<file path="config.mk">
export PLATFORM = asap7
export DESIGN_NAME = gf16_inv_seq
export DESIGN_NICKNAME = d
export VERILOG_FILES = /design/src/rtl/gf16_inv_seq.sv
export SDC_FILE = /design/constraint.sdc
export NUM_CORES = 1
export LEC_CHECK = 0
export BUFFER_PORTS_ARGS = -buffer_cell BUFx2_ASAP7_75t_R
export CAP_MARGIN = 20
export CORE_MARGIN = 1.2
export CORE_UTILIZATION = 63
export CORNER = BC
export CTS_CLUSTER_SIZE = 16
export DETAILED_ROUTE_END_ITERATION = 8
export GPL_TIMING_DRIVEN = 0
export HOLD_SLACK_MARGIN = 2.0
export PLACE_DENSITY = 0.86
export SETUP_SLACK_MARGIN = 10.0
export SYNTH_ARGS = -nofsm -noshare
export SYNTH_HDL_FRONTEND = slang
export SYNTH_SLANG_ARGS = --single-unit
export TNS_END_PERCENT = 10
</file>
<file path="constraint.sdc">
# times in ps, capacitances in fF
create_clock -name clk -period 285 [get_ports clk]
set_input_delay 28.5 -clock clk [delete_from_list [all_inputs] [get_ports clk]]
set_output_delay 28.5 -clock clk [all_outputs]
set_load 2 [all_outputs]
</file>
<file path="src/rtl/gf16_inv_seq.sv">
// Sequential GF(2^4) inverter (poly x^4+x+1): a^-1 = a^14 via square-and-multiply, done 6 edges after start.
// Optional zero_err output is built when GF_INV_ZERO_FLAG_EN is defined.
module gf16_inv_seq (
  input  logic       clk,
  input  logic       rst,
  input  logic       start,
  input  logic [3:0] a,
  output logic       busy,
  output logic       done,
`ifdef GF_INV_ZERO_FLAG_EN
  output logic [3:0] out_inv,
  output logic       zero_err
`else
  output logic [3:0] out_inv
`endif
);

  localparam int unsigned W  = 4;
  localparam int unsigned PW = 2 * W - 1;

  typedef enum logic [2:0] {
    IDLE = 3'd0,
    SQ1  = 3'd1,
    MUL1 = 3'd2,
    SQ2  = 3'd3,
    MUL2 = 3'd4,
    SQ3  = 3'd5
  } state_t;

  state_t state, state_nxt;

  logic [W-1:0] base, acc;
  logic [W-1:0] op_b, prod;
  logic         load, step, fin, use_base;

  // Carry-less 4x4 product folded back with x^4 = x + 1.
  function automatic logic [W-1:0] gf_mul(input logic [W-1:0] x, input logic [W-1:0] y);
    logic [PW-1:0] p;
    p = '0;
    for (int i = 0; i < int'(W); i++) begin
      if (y[i]) p = p ^ (PW'(x) << i);
    end
    return p[W-1:0]
         ^ ({W{p[4]}} & W'(4'h3))
         ^ ({W{p[5]}} & W'(4'h6))
         ^ ({W{p[6]}} & W'(4'hC));
  endfunction

  // State register
  always_ff @(posedge clk or posedge rst) begin
    if (rst) state <= IDLE;
    else     state <= state_nxt;
  end

  // Next-state logic
  always_comb begin
    state_nxt = state;
    case (state)
      IDLE:    if (start) state_nxt = SQ1;
      SQ1:     state_nxt = MUL1;
      MUL1:    state_nxt = SQ2;
      SQ2:     state_nxt = MUL2;
      MUL2:    state_nxt = SQ3;
      SQ3:     state_nxt = IDLE;
      default: state_nxt = IDLE;
    endcase
  end

  // Control decode for the shared multiplier and datapath registers
  always_comb begin
    load     = 1'b0;
    step     = 1'b0;
    fin      = 1'b0;
    use_base = 1'b0;
    case (state)
      IDLE:       load = start;
      SQ1, SQ2:   step = 1'b1;
      MUL1, MUL2: begin
        step     = 1'b1;
        use_base = 1'b1;
      end
      SQ3:        fin = 1'b1;
      default:    ;
    endcase
  end

  assign op_b = use_base ? base : acc;
  assign prod = gf_mul(acc, op_b);

  // Datapath and registered outputs; out_inv only changes on the final square
  always_ff @(posedge clk or posedge rst) begin
    if (rst) begin
      base    <= '0;
      acc     <= '0;
      out_inv <= '0;
      busy    <= 1'b0;
      done    <= 1'b0;
`ifdef GF_INV_ZERO_FLAG_EN
      zero_err <= 1'b0;
`endif
    end else begin
      done <= fin;
      if (load) begin
        base <= a;
        acc  <= a;
        busy <= 1'b1;
      end
      if (step) acc <= prod;
      if (fin) begin
        out_inv <= prod;
        busy    <= 1'b0;
`ifdef GF_INV_ZERO_FLAG_EN
        zero_err <= (base == '0);
`endif
      end
    end
  end

endmodule

</file>
==> results of run 1 <==
==> kinds of logic (layout without fill, tap and decap cells) <==
logic type      Yosys count  in the layout  synth area share
flops                    17             17            0.3593
xor+xnor                 12             12            0.1073
compound gates           30             30            0.2341
simple gates             46             46            0.2472
buf+inv                  16             32           0.04959
other cells               1             17          0.002439
==> Yosys cell counts (all sizes together) <==
| cell type | instances | area share |
|---|---|---|
| XOR2 | 5 | 0.045 |
| OR3 | 3 | 0.018 |
| AOI211 | 1 | 0.0098 |
| OAI21 | 4 | 0.026 |
| NOR2 | 9 | 0.044 |
| NAND3 | 1 | 0.0089 |
| XNOR2 | 7 | 0.063 |
| AOI21 | 3 | 0.020 |
| NAND2 | 11 | 0.057 |
| OR2 | 6 | 0.029 |
| BUF | 4 | 0.020 |
| TIEHI | 1 | 0.0024 |
| DFFASRHQN | 17 | 0.36 |
| INV | 12 | 0.029 |
| OAI22 | 1 | 0.0081 |
| OA31 | 6 | 0.073 |
| AO31 | 2 | 0.026 |
| OA211 | 3 | 0.020 |
| AO21 | 6 | 0.029 |
| AND3 | 5 | 0.024 |
| NOR3 | 3 | 0.027 |
| AND2 | 8 | 0.039 |
| OA21 | 4 | 0.023 |
==> cell type report <==
cell class / instances / area share
Multi-Input combinational cell: 88 / 0.5049
Clock buffer: 4 / 0.01395
Tie cell: 17 / 0.03556
Buffer: 4 / 0.01743
Inverter: 12 / 0.02510
Sequential cell: 17 / 0.3082
Tap cell: 38 / 0.05300
Timing Repair Buffer: 12 / 0.04184
==> layer usage <==
| metal | share of wire | vias to the layer above | GRT usage | wire length, um |
|---|---|---|---|---|
| M2 | 0.37 | 642 | 0.1375 | 103 |
| M4 | 0.082 | 12 | 0.01751 | 23 |
| M6 | 0 | 0 | 0 | 0 |
| M1 | - | 450 | - | - |
| M5 | 0.021 | 0 | 0.01580 | 6 |
| M3 | 0.52 | 55 | 0.1303 | 147 |
| M7 | 0 | - | 0 | 0 |
==> critical path, stage by stage (launching register included) <==
cell	delay (ps)
DFFASRHQNx1	60
XOR2x2	36
AO21x1	23
OR3x2	30
AOI211x1	18
OA31x2	26
==> worst min-delay path by stage <==
stage                          to  start  depth (start not counted)
final                     base[3]   a[3]                          2
after global routing      base[3]   a[3]                          2
after CTS                 base[3]   a[3]                          2
after detailed placement  base[3]   a[3]                          2
after global placement    base[3]   a[3]                          2
after floorplan           base[3]   a[3]                          1
==> sequential cells by signal, indices dropped and copies added, names as in the netlist <==
name	flops
out_inv	4
done	1
busy	1
base	4
acc	4
state	3
==> power by group through the flow <==
stage	sequential, mW	clock [mW]	combinational [mW]
after CTS	0.217	0.0478	0.572
final	0.216	0.0470	0.572
after detailed placement	0.220	0	0.570
after floorplan	0.209	0	0.522
after global placement	0.218	0	0.562
after global routing	0.221	0.0502	0.596
==> stage by stage <==
stage                 util  hold slack (ps)  area, um^2  total power, mW
floorplan                -            33.38       18.63           0.7313
global placement    0.7594            46.05       20.62           0.7797
detailed placement  0.7594            45.97       20.62           0.7902
CTS                 0.7701            8.319       20.91           0.8364
global route        0.7701            7.689       20.91           0.8670
finish              0.7701            8.734       20.91           0.8351
==> flow_summary_export.csv, run 1 <==
group,metric,value,unit
synth,seq_area_frac_synth,0.3593,
pwr,p_sw,0.3550,mW
pwr,power.leakage,10.89,nW
synth,synth.distinct_cells,27,
floorplanning,start_util,0.6606,
clocking,numCtsBuffers,3,
clocking,clkLatencyLatePin,33,ps
pwr,power_density,39940,nW/um^2
critical_path,reg2regPathDepth,5,
critical_path,r2r-start,"state[1]",
synth,netlist_instances,122,
routing,via_per_inst,6.036,
cells_and_area,final_common_cell,"BUFx2",
place,placedCellCount,188,
cells_and_area,register_area,6.444,um^2
cells_and_area,n_fill_cell,150,
cells_and_area,nets,162,
global_routing,grt_pass1_wl,475,um
sta,rsz0062_at_grt,"false",
floorplanning,ios,13,
cells_and_area,drive_gt1_frac,0.4156,
place,pre_cts_slack,84.17,ps
critical_path,critical_path_required,306,ps
routing,wl,281,um
sta,finalSetupTns,0,ps
sta,fin_crit,205.1,ps
pwr,combPwrFrac,0.684,
clocking,cts.sinks,17,
critical_path,startpoint,"state[1]",
cells_and_area,instances_no_fill,192,
routing,drc,0,
routing,drtIter0Drc,12,
floorplanning,die_area,59.83,um^2
sta,timing.fmax,4876,MHz
routing,wl_per_cell,1.464,um
place,portBuffers,12,
pwr,pwr-share-seq,0.259,
place,place_congestion,0.4540,
synth,syn_area_per_cell,0.1470,um^2
sta,fin_worst_skew,2.565,ps
clocking,ctsHoldBuffers,0,
global_routing,grt_overflow,0,
pwr,p_clk_frac,0.056,
sta,hold_violations,0,
status,status,"finished, final reports clean",
pwr,peakVddDrop,15510,uV
routing,detail-route-antenna-nets,0,
critical_path,reg2reg_slack,80,ps
critical_path,worstSetupEndpointType,"flop",
sta,relSlewSlack,0.6712,
clocking,ctsResizeCount,0,
cells_and_area,antenna_cells,0,
pwr,swShare,0.4251,
synth,ys_ff_latch,17,
sta,finalSetupViolations,0,
critical_path,cp_max_fo,6,
cells_and_area,syn2layout_area_growth,16.59,%
critical_path,setup.worst_path.end,"acc[1]",
clocking,cts_tree,"built",
sta,fin_crit_sh,0.7196,
routing,first_pass_iters,2,
floorplanning,coreArea,27.15,um^2
synth,yosysWarnings,1,
place,dp_hpwl,224.3,um
job,drv_cap,0,
critical_path,crit_type,"reg2reg",
routing,via_count,1159,
pwr,p_int,0.4801,mW
critical_path,critPathArrivalTime,226,ps
worst_hold_path,hold_path_class,"in2reg",
cells_and_area,layout_common_cells,"19 x BUFx2, 17 x DFFASRHQNx1, 17 x TIEHIx1",
clocking,cts_buffer_depth,2,
global_routing,gr-usage-all-layers,0.06214,
clocking,htree_levels,1,
clocking,cts_post_setup_buffers_inserted,0,
critical_path,r2r_end,"acc[1]",
sta,slew_violations,0,
sta,worst_pin_slew,105.2,ps
clocking,clock-root-buffer,"BUFx2",
synth,synth_area,17.93,um^2
floorplanning,rows,19,
sta,setup_slack,79.92,ps
global_routing,grt_pass1_vias,1101,
clocking,clk_pin_slew_worst_paths,22,ps
floorplanning,fp.dieH,7.735,um
floorplanning,die_w,7.735,um
cells_and_area,multiInputGateArea,10.56,um^2
global_routing,grt_max_degree,18,
critical_path,startpoint_type,"flop",
Note: power is estimated with default switching activity, not from simulation.
==> run 2, diff against run 1 <==
--- a/config.mk
+++ b/config.mk
@@ -5,16 +5,17 @@
 export SDC_FILE = /design/constraint.sdc
 export NUM_CORES = 1
 export LEC_CHECK = 0
+export ABC_AREA = 1
 export BUFFER_PORTS_ARGS = -buffer_cell BUFx2_ASAP7_75t_R
 export CAP_MARGIN = 20
 export CORE_MARGIN = 1.2
-export CORE_UTILIZATION = 63
+export CORE_UTILIZATION = 59
 export CORNER = BC
 export CTS_CLUSTER_SIZE = 16
 export DETAILED_ROUTE_END_ITERATION = 8
 export GPL_TIMING_DRIVEN = 0
 export HOLD_SLACK_MARGIN = 2.0
-export PLACE_DENSITY = 0.86
+export PLACE_DENSITY = 0.81
 export SETUP_SLACK_MARGIN = 10.0
 export SYNTH_ARGS = -nofsm -noshare
 export SYNTH_HDL_FRONTEND = slang
==> constraint.sdc (replaced) <==
# times in ps, capacitances in fF
create_clock -name clk -period 200 [get_ports clk]
set_input_delay 20 -clock clk [delete_from_list [all_inputs] [get_ports clk]]
set_output_delay 20 -clock clk [all_outputs]
set_load 2 [all_outputs]
==> flow_summary_export.csv, run 2 <==
group,metric,value,unit
status,status,"finished, violations left",
status,violations,"setup timing",
critical_path,startpoint,"state[1]",
critical_path,critPathArrivalTime,239,ps
cells_and_area,top_regs,"acc: 4 flops, base: 4 flops, out_inv: 4 flops",
cells_and_area,drive_gt1_frac,0.2561,
critical_path,crit_type,"reg2reg",
cells_and_area,layout_common_cells,"24 x INVx1, 19 x BUFx2, 18 x AOI21x1",
critical_path,r2r_end,"acc[2]",
routing,first_pass_iters,2,
sta,fin_crit,218.8,ps
worst_hold_path,hold_path_class,"in2async",
floorplanning,coreArea,27.98,um^2
cells_and_area,multiInputGateArea,9.506,um^2
global_routing,grt_pass1_vias,1137,
critical_path,setup.worst_path.end,"acc[2]",
critical_path,cpPeakStageDelay,45,ps
routing,wl_m3,152,um
sta,worst_pin_slew,107.0,ps
job,drv_cap,0,
critical_path,reg2regPathDepth,9,
critical_path,worstSetupEndpointType,"flop",
floorplanning,ios,13,
synth,synth_area,17.86,um^2
cells_and_area,register_area,6.444,um^2
sta,setup_slack,-18.77,ps
critical_path,critical_path_required,220,ps
synth,yosysWarnings,1,
floorplanning,die_w,7.902,um
global_routing,grt_pass1_wl,505,um
clocking,cts.sinks,17,
cells_and_area,design_area,21.16,um^2
synth,seq_area_frac_synth,0.3608,
routing,top_layer,"M5",
synth,yosysTopAreaCell,"DFFASRHQNx1",
synth,ys.flop_type,"DFFASRHQNx1",
sta,fin_crit_sh,1.094,
clocking,cts_tree,"built",
critical_path,critPathBufInv,2,
cells_and_area,antenna_cells,0,
clocking,cts_buffer_depth,2,
cells_and_area,instances_no_fill,202,
sta,slew_violations,0,
floorplanning,fp.dieH,7.902,um
synth,synth.distinct_cells,23,
critical_path,path_depth,9,
sta,rsz0062_at_grt,"true",
global_routing,grt_max_degree,18,
routing,wl_m4,27,um
routing,via_count,1146,
routing,wl_per_cell,1.411,um
routing,m2_length,101,um
routing,drc,0,
place,dp_hpwl,235.8,um
routing,via_per_inst,5.673,
critical_path,r2r-start,"state[1]",
floorplanning,rows,19,
sta,fin_worst_skew,2.603,ps
cells_and_area,fin_util,0.7561,
sta,holdWs,6.491,ps
synth,synth_common_cells,"24 x INVx1, 18 x AOI21x1, 17 x DFFASRHQNx1, 11 x AO21x1, 11 x OAI21x1",
clocking,numCtsBuffers,3,
clocking,htree_levels,1,
floorplanning,die_area,62.44,um^2
clocking,clock-root-buffer,"BUFx2",
synth,netlist_instances,130,
sta,relSlewSlack,0.6656,
critical_path,cp_max_fo,6,
clocking,clk_pin_slew_worst_paths,23,ps
synth,ys_ff_latch,17,
cells_and_area,final_common_cell,"INVx1",
synth,syn_area_per_cell,0.1374,um^2
global_routing,gr-usage-all-layers,0.06365,
critical_path,cp_cell_sequence,"BUFx6f, INVx4, AOI21x1, OAI21x1, AOI21x1, XOR2x2, XOR2x1, XOR2x1, OAI21x1",
routing,detail-route-antenna-nets,0,
critical_path,crit_slowest_cell,"DFFASRHQNx1",
place,dpl_cell_area,20.54,um^2
global_routing,grt_overflow,0,
synth,async_flop_share,1.000,
place,placedCellCount,196,
critical_path,startpoint_type,"flop",
sta,hold_violations,0,
sta,timing.fmax,4571,MHz
routing,wl,285,um
critical_path,reg2reg_slack,-19,ps
synth,synth.most_common_cell,"INVx1",
clocking,ctsResizeCount,0,
cells_and_area,nets,172,
cells_and_area,syn2layout_area_growth,18.45,%
floorplanning,start_util,0.6383,
cells_and_area,n_fill_cell,154,
sta,finalSetupViolations,8,
place,place_congestion,0.4640,
place,portBuffers,12,
synth,synthTopCellsByArea,"DFFASRHQNx1 36%, AOI21x1 12%, OAI21x1 7.2%, INVx1 5.9%, XOR2x1 5.9%",
critical_path,critPathTopFamily,"XOR/XNOR gates",
routing,drtIter0Drc,22,
synth,synth_top_area_share,0.3608,
clocking,clkLatencyLatePin,33,ps
## run 2: cell count changes in the layout (fill, tap and decap cells not counted), sizes merged, moves of 4 or more
cell   change
NAND2      -8
BUF        +4
INV       +14
OA31       -6
XOR2       +6
AOI21     +15
OR2        -6
AND2       -7
OAI21      +7
AO21       +5
## run 2: stage by stage
step | setup TNS (ps) | setup slack, ps
2_1_floorplan | -31.46 | -5.388
3_3_place_gp | -91.20 | -13.10
3_5_place_dp | -115.4 | -16.12
4_1_cts | -125.7 | -17.90
5_1_grt | -183.6 | -25.98
6_report | -126.4 | -18.77
## run 2: routing by layer
| layer | vias up | global-route usage |
|---|---|---|
| M1 | 446 | - |
| M2 | 632 | 0.1375 |
| M3 | 60 | 0.1354 |
| M4 | 8 | 0.02049 |
| M5 | 0 | 0.01541 |
| M6 | 0 | 0 |
| M7 | - | 0 |
## run 2: kinds of logic (layout without fill, tap and decap cells)
logic type | Yosys count | count (layout) | synth area share
buf+inv | 32 | 50 | 0.1045
xor+xnor | 15 | 15 | 0.1420
simple gates | 20 | 20 | 0.1143
flops | 17 | 17 | 0.3608
other cells | 1 | 17 | 0.002449
compound gates | 45 | 45 | 0.2759
## run 2: area by class of cell
class                   instances  share of cell area
plain buffers                   6             0.03101
inverters                      26             0.05720
well taps                      38             0.05238
clock buffers                   4             0.02136
flip-flops and latches         17              0.3046
tie cells                      17             0.03515
multi-input cells              80              0.4493
repair buffers                 14             0.04893
## run 2: worst register-to-register path: stages (launching register included)
cell         delay [ps]
DFFASRHQNx1          45
BUFx6f               20
INVx4                 8
AOI21x1              19
OAI21x1              22
AOI21x1              13
XOR2x2               25
XOR2x1               21
XOR2x1               22
OAI21x1              11
## run 2: worst min-delay path by stage
| stage | startpoint | to | slack [ps] | cells past startpoint |
|---|---|---|---|---|
| floorplan | start | state[0] | 20 | 2 |
| global placement | busy | busy | 38 | 1 |
| detailed placement | busy | busy | 38 | 1 |
| CTS | rst | out_inv[2] | 7 | 2 |
| global route | rst | out_inv[2] | 6 | 2 |
| finish | rst | done | 6 | 2 |
## run 2: repair_timing
item,CTS,global route
setup buffers,1,0
pin swaps,7,1
hold endpoints to repair,1,0
hold buffers,1,0
endpoints found under the setup margin,8,8
Power of run 2 is left out: the tool's default activity adds up to more than one toggle a clock period on the data nets, which glitch-free logic cannot reach.
==> run 3, diff against run 2 <==
--- a/config.mk
+++ b/config.mk
@@ -8,7 +8,7 @@
 export ABC_AREA = 1
 export BUFFER_PORTS_ARGS = -buffer_cell BUFx2_ASAP7_75t_R
 export CAP_MARGIN = 20
-export CORE_MARGIN = 1.2
+export CORE_MARGIN = 1
 export CORE_UTILIZATION = 59
 export CORNER = BC
 export CTS_CLUSTER_SIZE = 16
==> flow_summary_export.csv, run 3 (synthesized netlist as in run 2, its figures left out) <==
group,metric,value,unit
sta,fin_worst_skew,2.981,ps
clocking,clk_pin_slew_worst_paths,25,ps
sta,fin_crit_sh,1.076,
routing,wl_m4,29,um
sta,hold_violations,0,
job,drv_cap,0,
sta,finalSetupViolations,8,
place,dp_hpwl,226.9,um
place,dpl_cell_area,20.60,um^2
floorplanning,ios,13,
critical_path,cp_max_fo,5,
cells_and_area,top_regs,"acc: 4 flops, base: 4 flops, out_inv: 4 flops",
floorplanning,die_w,7.502,um
clocking,cts_buffer_depth,2,
critical_path,startpoint_type,"flop",
critical_path,r2r-start,"state[1]",
critical_path,critical_path_required,221,ps
critical_path,worstSetupEndpointType,"flop",
cells_and_area,design_area,21.59,um^2
clocking,clkLatencyLatePin,34,ps
sta,relSlewSlack,0.6613,
sta,slew_violations,0,
sta,fin_crit,215.3,ps
routing,wl,283,um
sta,setup_slack,-15.25,ps
global_routing,gr-usage-all-layers,0.06813,
clocking,numCtsBuffers,3,
floorplanning,rows,20,
global_routing,grt_max_degree,18,
routing,first_pass_iters,2,
routing,via_per_inst,5.667,
sta,worst_pin_slew,108.4,ps
floorplanning,fp.dieH,7.502,um
cells_and_area,final_common_cell,"INVx1",
floorplanning,die_area,56.28,um^2
sta,timing.fmax,4646,MHz
place,place_congestion,0.4838,
cells_and_area,drive_gt1_frac,0.2824,
critical_path,startpoint,"state[1]",
floorplanning,start_util,0.6064,
routing,m2_length,106,um
status,violations,"setup timing",
clocking,cts.sinks,17,
routing,wl_per_cell,1.348,um
routing,via_count,1190,
critical_path,critPathArrivalTime,236,ps
global_routing,grt_overflow,0,
cells_and_area,n_fill_cell,162,
routing,wl_m3,143,um
worst_hold_path,hold_path_class,"in2async",
global_routing,grt_pass1_vias,1173,
cells_and_area,nets,178,
clocking,htree_levels,1,
routing,detail-route-antenna-nets,0,
sta,rsz0062_at_grt,"true",
global_routing,grt_pass1_wl,507,um
clocking,clock-root-buffer,"BUFx2",
cells_and_area,syn2layout_area_growth,20.90,%
cells_and_area,antenna_cells,0,
routing,drc,0,
status,status,"finished, violations left",
clocking,cts_tree,"built",
cells_and_area,layout_common_cells,"24 x INVx1, 19 x BUFx2, 18 x AOI21x1",
critical_path,crit_type,"reg2reg",
place,portBuffers,12,
routing,drtIter0Drc,25,
floorplanning,coreArea,29.45,um^2
-- run 3: layout make-up --
type / count / area, um^2 / area share
buffer: 6 / 0.6561 / 0.03038
clock inverter: 1 / 0.08748 / 0.004051
tie: 17 / 0.7436 / 0.03444
timing repair buffer: 20 / 1.560 / 0.07225
clock buffer: 3 / 0.2187 / 0.01013
inverter: 26 / 1.210 / 0.05604
tap: 40 / 1.166 / 0.05402
sequential: 17 / 6.444 / 0.2984
multi-input combinational: 80 / 9.506 / 0.4402
-- run 3: routing by layer --
| metal | track usage | vias up | part of all wire |
|---|---|---|---|
| M1 | - | 460 | - |
| M2 | 0.1521 | 663 | 0.37 |
| M3 | 0.1425 | 59 | 0.51 |
| M4 | 0.01958 | 8 | 0.10 |
| M5 | 0.01704 | 0 | 0.014 |
| M6 | 0 | 0 | 0 |
| M7 | 0 | - | 0 |
-- run 3: stage by stage --
| stage | instances | TNS (ps) | utilization | hold WS, ps | worst slack (ps) |
|---|---|---|---|---|---|
| after global placement | 198 | -88.98 | 0.6995 | 38.21 | -12.71 |
| final | 210 | -110.8 | 0.7332 | 6.486 | -15.25 |
| after detailed placement | 198 | -103.0 | 0.6995 | 38.51 | -14.44 |
| after floorplan | 146 | -31.46 | - | 20.39 | -5.388 |
| after CTS | 210 | -106.5 | 0.7332 | 6.705 | -15.05 |
| after global routing | 210 | -170.0 | 0.7332 | 6.406 | -22.49 |
-- run 3: path summary, 6_finish.rpt --
check / end / slack [ps] / cells past startpoint
max: out_inv[1] / -15 / 9
min: out_inv[3] / 6 / 2
max reg2reg: out_inv[1] / -15 / 9
min reg2reg: busy / 38 / 1
max in group asynchronous: state[2] / 173 / 2
min in group clk: base[1] / 7 / 3
-- run 3: worst max-delay path, cell delays in order, from the launching register on --
cell,delay [ps]
DFFASRHQNx1,46
BUFx6f,18
INVx4,6
AOI21x1,19
OAI21x1,21
AOI21x1,12
XOR2x2,25
XOR2x1,20
XOR2x1,21
AOI21x1,10
-- run 3: what timing repair did --
action | 4_1_cts | 5_1_grt
endpoints found under the setup margin | 8 | 8
pin swaps | 10 | 3
endpoints found under the hold margin | 1 | 0
cloned | 0 | 0
gates resized for setup | 0 | 0
setup buffers | 7 | 0
hold buffers | 1 | 0
Power of run 3 is left out for the same reason.
